## config.mk

```make
export PLATFORM = asap7
export DESIGN_NAME = fetch_stage_flat
export DESIGN_NICKNAME = d
export VERILOG_FILES = /design/src/rtl/fetch_stage_pkg.sv /design/src/rtl/fetch_stage_if.sv /design/src/rtl/fetch_stage_pc_register.sv /design/src/rtl/fetch_stage.sv /design/src/flat_wrapper.sv
export SDC_FILE = /design/constraint.sdc
export NUM_CORES = 1
export LEC_CHECK = 0
export ABC_AREA = 1
export BUFFER_PORTS_ARGS = -buffer_cell BUFx2_ASAP7_75t_R
export CORE_MARGIN = 0.5
export CORE_UTILIZATION = 42
export CORNER = BC
export DETAILED_ROUTE_END_ITERATION = 6
export PLACE_DENSITY = 0.66
export SYNTH_ARGS = -nofsm -noshare
export SYNTH_HDL_FRONTEND = slang
export SYNTH_SLANG_ARGS = --single-unit
```

## constraint.sdc

```tcl
# times in ps, capacitances in fF
create_clock -name clk -period 230 [get_ports clk]
set_input_delay 46 -clock clk [delete_from_list [all_inputs] [get_ports clk]]
set_output_delay 46 -clock clk [all_outputs]
set_load 3 [all_outputs]
```

## src/rtl/fetch_stage_pkg.sv

```systemverilog
// Shared fetch/decode definitions: FSM state encoding and default bus widths.
// Pure declarations, no logic.
package fetch_stage_pkg;
    localparam int PC_W_DEF    = 16;
    localparam int INSTR_W_DEF = 32;

    localparam logic [1:0] FETCH = 2'd0;
    localparam logic [1:0] HOLD  = 2'd1;
    localparam logic [1:0] DRAIN = 2'd2;

    typedef enum logic [1:0] {
        S_FETCH = FETCH,
        S_HOLD  = HOLD,
        S_DRAIN = DRAIN
    } state_e;
endpackage

```

## src/rtl/fetch_stage_if.sv

```systemverilog
// Fetch-stage bus bundle: instruction memory, decode handoff and redirect.
// master = fetch stage; slave = memory/decode/redirect side.
interface fetch_stage_if
    import fetch_stage_pkg::*;
#(
    parameter int PC_W    = PC_W_DEF,
    parameter int INSTR_W = INSTR_W_DEF
) ();
    logic               redirect_valid;
    logic [PC_W-1:0]    redirect_pc;
    logic               mem_rd;
    logic [PC_W-1:0]    mem_addr;
    logic [INSTR_W-1:0] mem_rdata;
    logic               mem_ack;
    logic               if_valid;
    logic [INSTR_W-1:0] if_instr;
    logic [PC_W-1:0]    if_pc;
    logic               id_ready;

    modport master (
        input  redirect_valid, redirect_pc, mem_rdata, mem_ack, id_ready,
        output mem_rd, mem_addr, if_valid, if_instr, if_pc
    );

    modport slave (
        output redirect_valid, redirect_pc, mem_rdata, mem_ack, id_ready,
        input  mem_rd, mem_addr, if_valid, if_instr, if_pc
    );
endinterface

```

## src/rtl/fetch_stage_pc_register.sv

```systemverilog
// Program counter: redirect load beats increment; wraps modulo 2^PC_W.
// Latency: one cycle; no backpressure.
module pc_register
    import fetch_stage_pkg::*;
#(
    parameter int              PC_W     = PC_W_DEF,
    parameter logic [PC_W-1:0] RESET_PC = '0
) (
    input  logic            clk,
    input  logic            rst_n,
    input  logic            load,
    input  logic [PC_W-1:0] load_pc,
    input  logic            inc,
    output logic [PC_W-1:0] pc
);
    logic [PC_W-1:0] pc_q;
    logic [PC_W-1:0] pc_d;

    always_comb begin
        pc_d = pc_q;
        if (load) begin
            pc_d = load_pc;
        end else if (inc) begin
            pc_d = pc_q + PC_W'(1);
        end
    end

    always_ff @(posedge clk or negedge rst_n) begin
        if (!rst_n) begin
            pc_q <= RESET_PC;
        end else begin
            pc_q <= pc_d;
        end
    end

    assign pc = pc_q;
endmodule

```

## src/rtl/fetch_stage.sv

```systemverilog
// Instruction fetch: one outstanding read, registered IF/ID output, redirect drains stale reads.
// Latency: ack+1 cycles per instruction; holds output while decode stalls (id_ready=0).
module fetch_stage
    import fetch_stage_pkg::*;
#(
    parameter int              PC_W     = PC_W_DEF,
    parameter int              INSTR_W  = INSTR_W_DEF,
    parameter logic [PC_W-1:0] RESET_PC = '0
) (
    input  logic          clk,
    input  logic          rst_n,
    fetch_stage_if.master bus
);
    state_e             state_q, state_d;
    logic               if_valid_q, if_valid_d;
    logic [INSTR_W-1:0] if_instr_q, if_instr_d;
    logic [PC_W-1:0]    if_pc_q, if_pc_d;
    logic [PC_W-1:0]    drain_addr_q, drain_addr_d;
    logic [PC_W-1:0]    pc;
    logic               pc_inc;

    pc_register #(
        .PC_W     (PC_W),
        .RESET_PC (RESET_PC)
    ) u_pc (
        .clk     (clk),
        .rst_n   (rst_n),
        .load    (bus.redirect_valid),
        .load_pc (bus.redirect_pc),
        .inc     (pc_inc),
        .pc      (pc)
    );

    always_comb begin
        state_d      = state_q;
        if_valid_d   = if_valid_q;
        if_instr_d   = if_instr_q;
        if_pc_d      = if_pc_q;
        drain_addr_d = drain_addr_q;
        pc_inc       = 1'b0;
        case (state_q)
            S_FETCH: begin
                if (bus.redirect_valid) begin
                    if_valid_d = 1'b0;
                    // Request still in flight: remember its address so mem_addr stays stable.
                    if (!bus.mem_ack) begin
                        state_d      = S_DRAIN;
                        drain_addr_d = pc;
                    end
                end else if (bus.mem_ack) begin
                    if_instr_d = bus.mem_rdata;
                    if_pc_d    = pc;
                    if_valid_d = 1'b1;
                    pc_inc     = 1'b1;
                    state_d    = S_HOLD;
                end
            end
            S_HOLD: begin
                if (bus.redirect_valid || bus.id_ready) begin
                    if_valid_d = 1'b0;
                    state_d    = S_FETCH;
                end
            end
            S_DRAIN: begin
                if (bus.redirect_valid) begin
                    if_valid_d = 1'b0;
                end
                if (bus.mem_ack) begin
                    state_d = S_FETCH;
                end
            end
            default: begin
                state_d    = S_FETCH;
                if_valid_d = 1'b0;
            end
        endcase
    end

    always_ff @(posedge clk or negedge rst_n) begin
        if (!rst_n) begin
            state_q      <= S_FETCH;
            if_valid_q   <= 1'b0;
            if_instr_q   <= '0;
            if_pc_q      <= '0;
            drain_addr_q <= '0;
        end else begin
            state_q      <= state_d;
            if_valid_q   <= if_valid_d;
            if_instr_q   <= if_instr_d;
            if_pc_q      <= if_pc_d;
            drain_addr_q <= drain_addr_d;
        end
    end

    // Reset gates the request combinationally so it drops the instant rst_n falls.
    assign bus.mem_rd   = rst_n && (state_q != S_HOLD);
    assign bus.mem_addr = (state_q == S_DRAIN) ? drain_addr_q : pc;
    assign bus.if_valid = if_valid_q;
    assign bus.if_instr = if_instr_q;
    assign bus.if_pc    = if_pc_q;
endmodule

```

## src/flat_wrapper.sv

```systemverilog
// flat-port wrapper written by rule: the top's interface ports become plain ports
module fetch_stage_flat import fetch_stage_pkg::*;
#(
    parameter int              PC_W     = PC_W_DEF,
    parameter int              INSTR_W  = INSTR_W_DEF,
    parameter logic [PC_W-1:0] RESET_PC = '0
)
  (clk, rst_n, bus_redirect_valid, bus_redirect_pc, bus_mem_rdata, bus_mem_ack, bus_id_ready, bus_mem_rd, bus_mem_addr, bus_if_valid, bus_if_instr, bus_if_pc);
  fetch_stage_if #(.PC_W(PC_W), .INSTR_W(INSTR_W)) bus_i ();
  input  logic clk;
  input  logic rst_n;
  input wire logic [$bits(bus_i.redirect_valid)-1:0] bus_redirect_valid;
  input wire logic [$bits(bus_i.redirect_pc)-1:0] bus_redirect_pc;
  input wire logic [$bits(bus_i.mem_rdata)-1:0] bus_mem_rdata;
  input wire logic [$bits(bus_i.mem_ack)-1:0] bus_mem_ack;
  input wire logic [$bits(bus_i.id_ready)-1:0] bus_id_ready;
  output wire logic [$bits(bus_i.mem_rd)-1:0] bus_mem_rd;
  output wire logic [$bits(bus_i.mem_addr)-1:0] bus_mem_addr;
  output wire logic [$bits(bus_i.if_valid)-1:0] bus_if_valid;
  output wire logic [$bits(bus_i.if_instr)-1:0] bus_if_instr;
  output wire logic [$bits(bus_i.if_pc)-1:0] bus_if_pc;
  assign bus_i.redirect_valid = bus_redirect_valid;
  assign bus_i.redirect_pc = bus_redirect_pc;
  assign bus_i.mem_rdata = bus_mem_rdata;
  assign bus_i.mem_ack = bus_mem_ack;
  assign bus_i.id_ready = bus_id_ready;
  assign bus_mem_rd = bus_i.mem_rd;
  assign bus_mem_addr = bus_i.mem_addr;
  assign bus_if_valid = bus_i.if_valid;
  assign bus_if_instr = bus_i.if_instr;
  assign bus_if_pc = bus_i.if_pc;
  fetch_stage #(.PC_W(PC_W), .INSTR_W(INSTR_W), .RESET_PC(RESET_PC)) u_core (.clk(clk), .rst_n(rst_n), .bus(bus_i));
endmodule
```

-- Yosys cells after proc, flatten, opt, wreduce, memory -nomap -nowiden
Index checks and enable logic that the tools add are counted.
- input port bits: 53
- logic and storage cells: 42
- output and inout port bits: 66
- register bits after elaboration: 83
- bitwise logic cells: 2
- reductions and logical operators: 8
- eq/ne operators: 8
- muxes and demuxes: 17
- add/sub/neg operators: 1
- operators with widths (cell ; count):
    $mux 16 ; 3
    $add 16x1->16 const B ; 1
    $mux 2 ; 5
    $reduce_and 3->1 ; 3
    $mux 1 ; 7
    $ne 3x3->1 const B ; 2
    $pmux 2 s3 ; 1
    $ne 2x1->1 const B ; 2
    $ne 2x2->1 const B ; 2
    $reduce_and 4->1 ; 1
    $pmux 1 s3 ; 1
    $eq 2x1->1 const B ; 1
    $eq 2x2->1 const B ; 1
    $logic_not 2->1 ; 1
    $not 1->1 ; 2
    $reduce_bool 2->1 ; 1
    $logic_and 1x1->1 ; 1
    $logic_or 1x1->1 ; 1

-- Logic depth before layout (Yosys ltp)
Gate-level depths: netlist of the first run.
- word-level depth: 5
- gate-level depth with buffers: 7
- gate-level depth less buffers: 7

-- Cells and area by module
From an unflattened synthesis of the first run, not the netlist that was laid out.
- cell total of the unflattened synthesis: 514
- area total of the unflattened synthesis: 68.657 µm²
- by module, submodules not included (module ; area each (µm²) ; times used ; sequential area each (µm²) ; cells an instance):
    fetch_stage ; 50.943 ; 1 ; 25.398 ; 380
    pc_register ; 17.715 ; 1 ; 6.065 ; 134

-- Worst setup path before layout of the first run
Ideal clock, no wire load.
- path type: register to output
- start point: register u_core.state_q[0]
- end point: output bus_mem_addr[10]
- cell stages (with the launch flop): 6
- path buffers: 2
- data arrival time: 148.2 ps
- path slack: 35.8 ps
- data required time: 184.0 ps
- cells stage by stage: DFFASRHQNx1 > INVx1 > NOR2x1 > BUFx2 > BUFx2 > AO21x1
- cells in the longest elaborated chain, start to end: 2
- RTL lines (item ; RTL line ; RTL):
    start: declaration ; fetch_stage.sv:14 ; state_e state_q, state_d;
    start signal: assignment ; fetch_stage.sv:87 ; state_q <= state_d;
    $eq 2x2->1 ; fetch_stage.sv:97 ; assign bus.mem_addr = (state_q == S_DRAIN) ? drain_addr_q : pc;
    $mux 16 ; fetch_stage.sv:97 ;
    end: declaration ; flat_wrapper.sv:18 ; output wire logic [$bits(bus_i.mem_addr)-1:0] bus_mem_addr;
Every way passes these cells.

-- Final worst setup path of the first run
- start point: register u_core.state_q[1]
- end point: output bus_mem_addr[6]
The elaborated chain is that of the path after synthesis.

==> results.md, run 1 <==
* Outcome: finished with violations
* Failing checks: negative setup slack
* Top FF cell, synth: DFFASRHQNx1
* DR WL/cell at 1.71 microns
* Final Skew at 3.09 ps
* Clk slew on worst S/H paths at 20 ps
* Logic pwr share at 0.402
* Post-synth cell types at 27
* Share of synthesized registers carrying an async set or reset at 1.00
* Stages on worst setup path at 4
* Worst Hold Depth at 3
* Clock group share of total power at 0.200
* Synth top area cells: DFFASRHQNx1 (48%), AO21x1 (12%), NOR2x1 (8.6%)
* Dominant cell by count in the synthesized netlist: AO21x1
* Crit. End Element: output pin
* Max clock buf depth at 2
* M2 WL at 499 microns
* Critical path's largest stage delay at 53 ps
* Clock latency at the later pin of the worst-skew pair at 48 ps
* Min Tclk post-route at 233 ps
* Initial Util at 0.424
* Syn_area_per_cell at 0.136 sq um
* First-pass GRT wire length at 2110 microns
* Io pins at 119
* Crit path max-delay family: flip-flops
* CP bufs+invs at 2
* Seq pwr share at 0.398
* Yosys top cell by area: DFFASRHQNx1
* CP arrival at 187 ps
* CP Class: reg -> out
* Yosys reg bits at 83
* Crit-path max FO at 14
* Core area at 154 sq um
* Cell Area, Placed at 78.3 sq um
* Worst hold path class: in -> reg
* First-pass DRT Iterations at 4
* Internal at 1.13 mW
* Number of DRC markers in iteration 0 at 122
* Switching fraction of total power at 0.368
* WL final at 1330 microns
* FMAX at 4300 MHz
* CP cell instances: NOR2x2 -> BUFx4f -> AO21x1 -> BUFx2
* Overall die width at 13.5 microns
* Leakage at 36.5 nW
* Sw Pwr at 0.659 mW
* Maximum vdd ir drop at 4.94 mV
* Crit path launch type: register
* Synthesized area at 65.5 sq um
* Routed wl M4 at 128 microns
* Area growth from synthesis to layout at 23.9%
* Clock root buffer: BUFx4
* Tcrit/Tclk final at 1.01
* CP max stage cell: DFFASRHQNx1
* DR WL M3 at 655 microns
* Tightest Pin Transition at 110 ps
* Nets@finish at 729
* Critical Path RT at 184 ps
* Hold_ws at 11.2 ps
* Largest net degree at the start of global routing at 84
* Vias in the first global route at 4391
* Post-route worst setup slack at -2.51 ps
* H-tree depth at 3
* Via count at 4726
* XOR/XNOR share of the synthesized area at 0.0172
* RSZ-0062 raised after global routing: yes
* Fill cells at 872
* DRC Markers at 0
* Final Slew Violations at 0
* Pwr Density at 22100 nW/um^2
* Simple logic cell fraction of the synthesized area at 0.214
* I/O Buffers at 118
* Placed cell count at 753
* MaxCap Viol Count at 0
* Final setup vio count at 13
* Grt ovf at 0
* Hold Vio Cnt, Final at 0
* Area share of the largest cell type after synthesis at 0.481
* Final cell count without fillers at 773
* Die Y at 13.5 microns
* Number of synthesis warnings at 1
* Die area at 182 sq um
* Diode count at 0
* Post-synthesis compound-gate area fraction at 0.181
* Synth Instances at 483
* CTS Buf Count at 9
* Worst Reg2Reg Path Length in Cells at 5
* Clock sink total at 83
* Post-synthesis adder-cell area fraction at 0
* Synth top cells by count: AO21x1 (88), DFFASRHQNx1 (83), INVx1 (73), NOR2x1 (64)
* CTS tree: built
* Ratio of cells with drive above 1 in the final layout at 0.288
* Routability congestion estimate at 0.580
* Fin area at 81.1 sq um
* Vias/cell at 6.11
* Site row count at 46
* Tot GR Track Use at 0.0921
* Setup_tns at -20.6 ps
* DRT antenna net count at 0
* Post-DP HPWL at 978 microns
* Sequential-to-total area share from yosys stat at 0.481
* Rel. slew slack at 0.655
* Main combinational cell family by area after synthesis: simple AND/OR/NAND/NOR gates
* Pwr Total at 1.79 mW
[power groups by stage]
stage / Sequential [mW] / Combinational, mW / Clock (mW)
after global routing: 0.720 / 0.753 / 0.383
after detailed placement: 0.729 / 0.697 / 0
after CTS: 0.715 / 0.721 / 0.365
final: 0.714 / 0.720 / 0.358
after floorplan: 0.693 / 0.547 / 0
after global placement: 0.728 / 0.693 / 0
[cell families after synthesis]
group	Yosys count
and+or+nand+nor	153
DFF	83
other	1
AOI/OAI and AO/OA	125
xor gates and xnor gates	7
buffers and inverters	114
[per-stage QoR]
stage	utilization	setup slack, ps
after floorplan	-	35.8
after global placement	0.508	39.3
after detailed placement	0.508	34.4
after CTS	0.525	-3.42
after global routing	0.526	-11.2
final	0.526	-2.51
[per-layer routing]
metal,track usage,part of all wire
M2,0.210,0.38
M3,0.187,0.49
M4,0.0239,0.097
M5,0.0307,0.032
M6,0,0
M7,0,0
[worst register-to-register path, stage delays in order (launching register included)]
cell         delay (ps)
DFFASRHQNx1          70
NOR2x1               23
AND2x2               21
NAND2x1              21
XNOR2x2              30
OAI21x1               9
[path summary, 6_finish.rpt]
kind	from	end	slack (ps)
worst max-delay path	u_core.state_q[1]	bus_mem_addr[6]	-3
worst min register to register	u_core.bus.if_valid	u_core.bus.if_valid	45
worst max register to register	u_core.u_pc.pc[2]	u_core.u_pc.pc[8]	43
min in group asynchronous	rst_n	u_core.bus.if_instr[24]	21
max in group asynchronous	rst_n	u_core.u_pc.pc[11]	176
worst min-delay path	bus_redirect_pc[1]	u_core.u_pc.pc[1]	11
[area by class of cell]
cell class | instances | area, sq um | share of cell area
clock buffers | 13 | 1.57 | 0.0194
clock inverters | 3 | 0.233 | 0.00288
inverters | 76 | 3.46 | 0.0426
multi-input cells | 285 | 27.1 | 0.334
flip-flops and latches | 83 | 31.5 | 0.388
well taps | 92 | 2.68 | 0.0331
tie cells | 83 | 3.63 | 0.0448
repair buffers | 138 | 10.9 | 0.135
[layout by cell type (no fill, tap or decap), drive strengths merged]
master       n
AND3        33
OR2          1
AND2        10
DFFASRHQN   83
BUF        151
OR4          3
INV         79
NAND2       35
NOR2        66
NAND3        4
OA21        13
AO21        88
OAI21       23
XNOR2        4
XOR2         3
AOI21        1
NOR3         1
TIEHI       83
[state kept, by name, indices dropped and copies added, names as in the netlist]
| register | flops |
|---|---|
| u_core.bus.if_instr | 32 |
| u_core.bus.if_pc | 16 |
| u_core.drain_addr_q | 16 |
| u_core.u_pc.pc | 16 |
| u_core.state_q | 2 |
| u_core.bus.if_valid | 1 |
[what timing repair did]
| action | 4_1_cts | 5_1_grt |
|---|---|---|
| hold buffers | 0 | 0 |
| endpoints found under the setup margin | 16 | 16 |
| gates resized for setup | 25 | 0 |
| setup buffers | 1 | 1 |
| gates cloned | 2 | 0 |
(Power assumes the default switching activity.)
==> inputs of run 2 (changes only) <==
Settings changed: CORE_MARGIN 0.5 to default, SETUP_SLACK_MARGIN from default to 10.0.
==> results.md, run 2 (synthesis gave the netlist of run 1 again) <==
* Largest net degree at the start of global routing at 84 (unchanged)
* DRC Markers at 0 (unchanged)
* Grt ovf at 0 (unchanged)
* Vias/cell at 6.14 (+0.41%)
* M2 WL at 549 microns (+10%)
* Crit-path max FO at 8 (-6)
* Io pins at 119 (unchanged)
* Clock sink total at 83 (unchanged)
* Leakage at 36.4 nW (-0.40%)
* CTS Buf Count at 9 (unchanged)
* FMAX at 4200 MHz (-2.3%)
* Routability congestion estimate at 0.584 (+0.62%)
* Worst Reg2Reg Path Length in Cells at 6 (+1)
* Final Slew Violations at 0 (unchanged)
* DR WL/cell at 1.83 microns (+7.0%)
* Crit. End Element: output pin
* CP Capture Point: bus_mem_addr[7]
* Outcome: finished with violations
* Site row count at 45 (-2.2%)
* Worst r2r dst: u_core.u_pc.pc[15]
* WL final at 1410 microns (+6.4%)
* Overall die width at 14.5 microns (+7.4%)
* Tot GR Track Use at 0.0847 (-0.00737)
* Core area at 151 sq um (-2.2%)
* CP bufs+invs at 3 (+1)
* Critical Path RT at 184 ps (about the same)
* Crit path launch type: register
* CP cell instances: INVx2 -> NOR2x2 -> BUFx12f -> NOR2x1 -> AO21x1 -> BUFx3
* Initial Util at 0.434 (+0.00943)
* CTS tree: built
* CP arrival at 192 ps (+6 ps)
* I/O Buffers at 118 (unchanged)
* MaxCap Viol Count at 0 (unchanged)
* DRT antenna net count at 0 (unchanged)
* DR WL M3 at 695 microns (+6.1%)
* Die Y at 14.5 microns (+7.4%)
* Min Tclk post-route at 238 ps (+5.56 ps)
* Clock latency at the later pin of the worst-skew pair at 47 ps (about the same)
* Routed wl M4 at 126 microns (-1.6%)
* Clock root buffer: BUFx4
* First-pass DRT Iterations at 3 (-1)
* Final setup vio count at 16 (+3)
* Tcrit/Tclk final at 1.04 (+0.0242)
* Tightest Pin Transition at 171 ps (+60.4 ps)
* Area growth from synthesis to layout at 23.6%
* Most frequent cells in the layout: BUFx2 (105), AO21x1 (88), DFFASRHQNx1 (83), TIEHIx1 (83), INVx1 (71)
* Vias in the first global route at 4494 (+2.3%)
* Worst hold path class: in -> async
* Via count at 4721 (-0.11%)
* Pwr Density at 22200 nW/um^2 (+0.47%)
* CP max stage cell: DFFASRHQNx1
* Postcts setup bufs at 0 (-1)
* H-tree depth at 3 (unchanged)
* DP Worst Slack at 36.9 ps (+2.41 ps)
* Rel. slew slack at 0.467 (-0.189)
* Post-route worst setup slack at -8.08 ps (-5.56 ps)
* Post-DP HPWL at 1030 microns (+5.5%)
* Stages on worst setup path at 6 (+2)
* Max clock buf depth at 2 (unchanged)
* First-pass GRT wire length at 2270 microns (+7.6%)
* Number of DRC markers in iteration 0 at 147 (+20%)
* Critical path's largest stage delay at 52 ps (about the same)
* Hold Vio Cnt, Final at 0 (unchanged)
* Worst reg-to-reg setup slack at 43 ps (about the same)
* Die area at 210 sq um (+15%)
* CP Class: reg -> out
* Diode count at 0 (unchanged)
* Nets@finish at 727 (-0.27%)
* Ratio of cells with drive above 1 in the final layout at 0.286 (-0.00210)
* Critical path startpoint: u_core.state_q[0]
* Max reg flops at 32 (unchanged)
* Failing checks: negative setup slack
* Final Skew at 2.74 ps (-0.352 ps)
* Reg-to-reg startpoint: u_core.u_pc.pc[2]
* Final core occ at 0.536 (+0.0105)
* Maximum vdd ir drop at 4.54 mV (-8.1%)
* Crit path max-delay family: flip-flops
* RSZ-0062 raised after global routing: yes
* Commonest non-fill, non-tap cell in the layout: BUFx2
* Clk slew on worst S/H paths at 19 ps (about the same)
[run 2: cell count changes in the layout (fill, tap and decap cells not counted)]
cell,delta
INVx2,+1
INVx3,-1
BUFx2,+1
BUFx3,-4
BUFx6f,+2
BUFx4f,-1
[run 2: worst min-delay path by stage]
stage / startpoint / to / slack (ps)
after floorplan: rst_n / u_core.bus.if_instr[0] / 29
after global placement: u_core.bus.if_valid / u_core.bus.if_valid / 45
after detailed placement: u_core.bus.if_valid / u_core.bus.if_valid / 45
after CTS: bus_redirect_pc[0] / u_core.u_pc.pc[0] / 10
after global routing: bus_redirect_pc[0] / u_core.u_pc.pc[0] / 8
final: rst_n / u_core.bus.if_instr[11] / 11
[run 2: per-layer routing]
metal,vias to the layer above,share of wire,global-route usage
M2,2603,0.39,0.194
M5,0,0.027,0.0259
M1,1805,-,-
M4,54,0.089,0.0253
M3,259,0.49,0.170
M7,-,0,0
M6,0,0,0
[run 2: report_power, final]
group,leakage [nW],internal [mW],total [mW],switching [mW]
Sequential,9.46,0.641,0.715,0.0743
Combinational,25.5,0.318,0.719,0.401
Clock,1.42,0.174,0.363,0.189
[run 2: area by class of cell]
cell class	instances	area, sq um
tie	83	3.63
timing repair buffer	136	10.8
sequential	83	31.5
multi-input combinational	285	27.1
inverter	76	3.44
fill	854	70.0
clock inverter	3	0.233
tap	90	2.62
clock buffer	13	1.57
[run 2: repair_timing]
action / in CTS / in global routing
endpoints found under the setup margin: 16 / 16
gates resized for setup: 23 / 1
cloned: 2 / 0
hold buffers: 0 / 0
endpoints found under the hold margin: 0 / 0
[run 2: through the flow]
stage	hold WS [ps]	setup TNS, ps	instance area [sq um]	power [mW]	cells
floorplan	29.1	0	69.0	1.24	565
finish	10.5	-114	80.9	1.80	769
detailed placement	45.3	0	78.3	1.43	751
global route	8.12	-274	80.9	1.86	769
CTS	10.0	-133	80.8	1.81	769
global placement	44.6	0	78.3	1.42	751
[run 2: worst reg2reg max path: stages, from the launching register on]
cell and delay [ps]:
DFFASRHQNx1 69, INVx1 21, NAND2x1 18, NOR2x1 23, NAND3x1 22, NOR2x1 12
OAI21x1 10
==> inputs of run 3 (changes only) <==
Settings changed: CORE_UTILIZATION 42 to 40, HOLD_SLACK_MARGIN from default to 6.0, PLACE_DENSITY 0.66 to default.
==> results.md, run 3 (synthesis gave the netlist of run 1 again) <==
* Site row count at 47 (+4.4%)
* DR WL/cell at 1.84 microns (+0.48%)
* Min Tclk post-route at 231 ps (-7.37 ps)
* FMAX at 4330 MHz (+3.2%)
* Critical Path RT at 184 ps (about the same)
* Logic pwr share at 0.401 (about the same)
* Core area at 162 sq um (+7.2%)
* Hold Vio Cnt, Final at 0 (unchanged)
* Vias/cell at 5.99 (-2.4%)
* Crit. End Element: output pin
* Clock group share of total power at 0.201 (about the same)
* WL final at 1430 microns (+1.1%)
* Number of DRC markers in iteration 0 at 105 (-29%)
* Routed wl M4 at 134 microns (+6.3%)
* Hold_ws at 12.1 ps (+1.63 ps)
* Commonest non-fill, non-tap cell in the layout: BUFx2
* Tightest Pin Transition at 112 ps (-58.7 ps)
* CP arrival at 185 ps (-7 ps)
* Clock latency at the later pin of the worst-skew pair at 48 ps (about the same)
* DRC Markers at 0 (unchanged)
* Clock sink total at 83 (unchanged)
* Most frequent cells in the layout: BUFx2 (105), AO21x1 (88), DFFASRHQNx1 (83), TIEHIx1 (83), INVx1 (71)
* Crit path launch type: register
* Ratio of cells with drive above 1 in the final layout at 0.287 (+0.00105)
* Post-route worst setup slack at -0.703 ps (+7.37 ps)
* Diode count at 0 (unchanged)
* CTS Buf Count at 9 (unchanged)
* Post-DP HPWL at 1050 microns (+2.1%)
* Outcome: finished with violations
* Seq pwr share at 0.398 (about the same)
* Io pins at 119 (unchanged)
* Clk slew on worst S/H paths at 18 ps (about the same)
* Maximum vdd ir drop at 4.77 mV (+5.1%)
* Nets@finish at 728 (+0.14%)
* Sw Pwr at 0.662 mW (-0.33%)
* Overall die width at 14.8 microns (+2.1%)
* I/O Buffers at 118 (unchanged)
* Routability congestion estimate at 0.576 (-1.3%)
* Leakage at 36.4 nW (about the same)
* Switching fraction of total power at 0.369 (-0.000534)
* DR WL M3 at 694 microns (-0.14%)
* Worst hold path class: in -> reg
* First-pass DRT Iterations at 3 (unchanged)
* Via count at 4638 (-1.8%)
* Max clock buf depth at 2 (unchanged)
* CP Class: reg -> out
* Initial Util at 0.405 (-0.0290)
* DRT antenna net count at 0 (unchanged)
* Rel. slew slack at 0.650 (+0.184)
* Tot GR Track Use at 0.0814 (-0.00331)
* Final Slew Violations at 0 (unchanged)
* First-pass GRT wire length at 2220 microns (-2.3%)
* Post-CTS Hold Buffers at 0 (unchanged)
* Crit-path max FO at 8 (unchanged)
* CTS tree: built
* Clock root buffer: BUFx4
* Max reg flops at 32 (unchanged)
* Grt ovf at 0 (unchanged)
* Failing checks: negative setup slack
* Setup_tns at -2.85 ps (+111 ps)
* Internal at 1.13 mW (about the same)
* Tcrit/Tclk final at 1.00 (-0.0321)
* Pwr Density at 22100 nW/um^2 (-0.33%)
* MaxCap Viol Count at 0 (unchanged)
* H-tree depth at 3 (unchanged)
* Area growth from synthesis to layout at 23.8%
* RSZ-0062 raised after global routing: yes
* Vias in the first global route at 4407 (-1.9%)
* Largest net degree at the start of global routing at 84 (unchanged)
* Cell Area, Placed at 78.4 sq um (about the same)
* Die Y at 14.8 microns (+2.1%)
* Die area at 219 sq um (+4.3%)
* M2 WL at 548 microns (-0.18%)
* Final Skew at 3.08 ps (+0.343 ps)
* Final setup vio count at 6 (-10)
* Fin area at 81.0 sq um (+0.14%)
==> run 3: cell types whose count changed in the layout (fill, tap and decap cells not counted) <==
cell,change
BUFx3,+2
BUFx6f,-2
BUFx4f,+1
==> run 3: area by class of cell <==
type                            instances  area [sq um]
Clock buffer                           13          1.57
Sequential cell                        83          31.5
Tap cell                               94          2.74
Timing Repair Buffer                  137          10.8
Fill cell                             912          80.7
Tie cell                               83          3.63
Inverter                               76          3.44
Multi-Input combinational cell        285          27.1
Clock inverter                          3         0.233
==> run 3: through the flow <==
| stage | power (mW) | utilization | worst slack [ps] | instances |
|---|---|---|---|---|
| after floorplan | 1.24 | - | 35.8 | 565 |
| after global placement | 1.43 | 0.485 | 40.5 | 755 |
| after detailed placement | 1.43 | 0.485 | 37.0 | 755 |
| after CTS | 1.81 | 0.501 | -2.55 | 774 |
| after global routing | 1.86 | 0.501 | -11.1 | 774 |
| final | 1.79 | 0.501 | -0.703 | 774 |
==> run 3: metal layers <==
metal | part of all wire | GRT usage | vias up
M7 | 0 | 0 | -
M6 | 0 | 0 | 0
M5 | 0.034 | 0.0281 | 0
M4 | 0.094 | 0.0257 | 57
M3 | 0.49 | 0.165 | 245
M2 | 0.38 | 0.179 | 2529
M1 | - | - | 1807
==> run 3: critical path, cell delays in order (launching register included) <==
cell and delay (ps):
DFFASRHQNx1 47, INVx2 11, NOR2x2 16, BUFx12f 18, NOR2x1 8, AO21x1 19, BUFx3 15
==> run 3: power by group through the flow <==
stage                     Sequential, mW  Combinational [mW]  Clock [mW]
final                              0.715               0.719       0.360
after global routing               0.722               0.754       0.386
after CTS                          0.716               0.723       0.369
after detailed placement           0.730               0.701           0
after global placement             0.729               0.697           0
after floorplan                    0.693               0.547           0
==> run 3: what timing repair did <==
action / in CTS / in global routing
resized for setup: 21 / 2
endpoints found under the setup margin: 16 / 16
pin swaps: 0 / 0
cloned: 2 / 0
setup buffers: 1 / 0
==> run 3: worst paths after layout <==
path / to / depth (start not counted) / from / slack, ps
min in group asynchronous: u_core.bus.if_pc[9] / 2 / rst_n / 23
max reg2reg: u_core.u_pc.pc[15] / 6 / u_core.u_pc.pc[3] / 47
max: bus_mem_addr[9] / 6 / u_core.state_q[0] / -0.7
min reg2reg: u_core.bus.if_valid / 3 / u_core.bus.if_valid / 45
min: u_core.u_pc.pc[1] / 3 / bus_redirect_pc[1] / 12
max in group asynchronous: u_core.u_pc.pc[6] / 2 / rst_n / 175
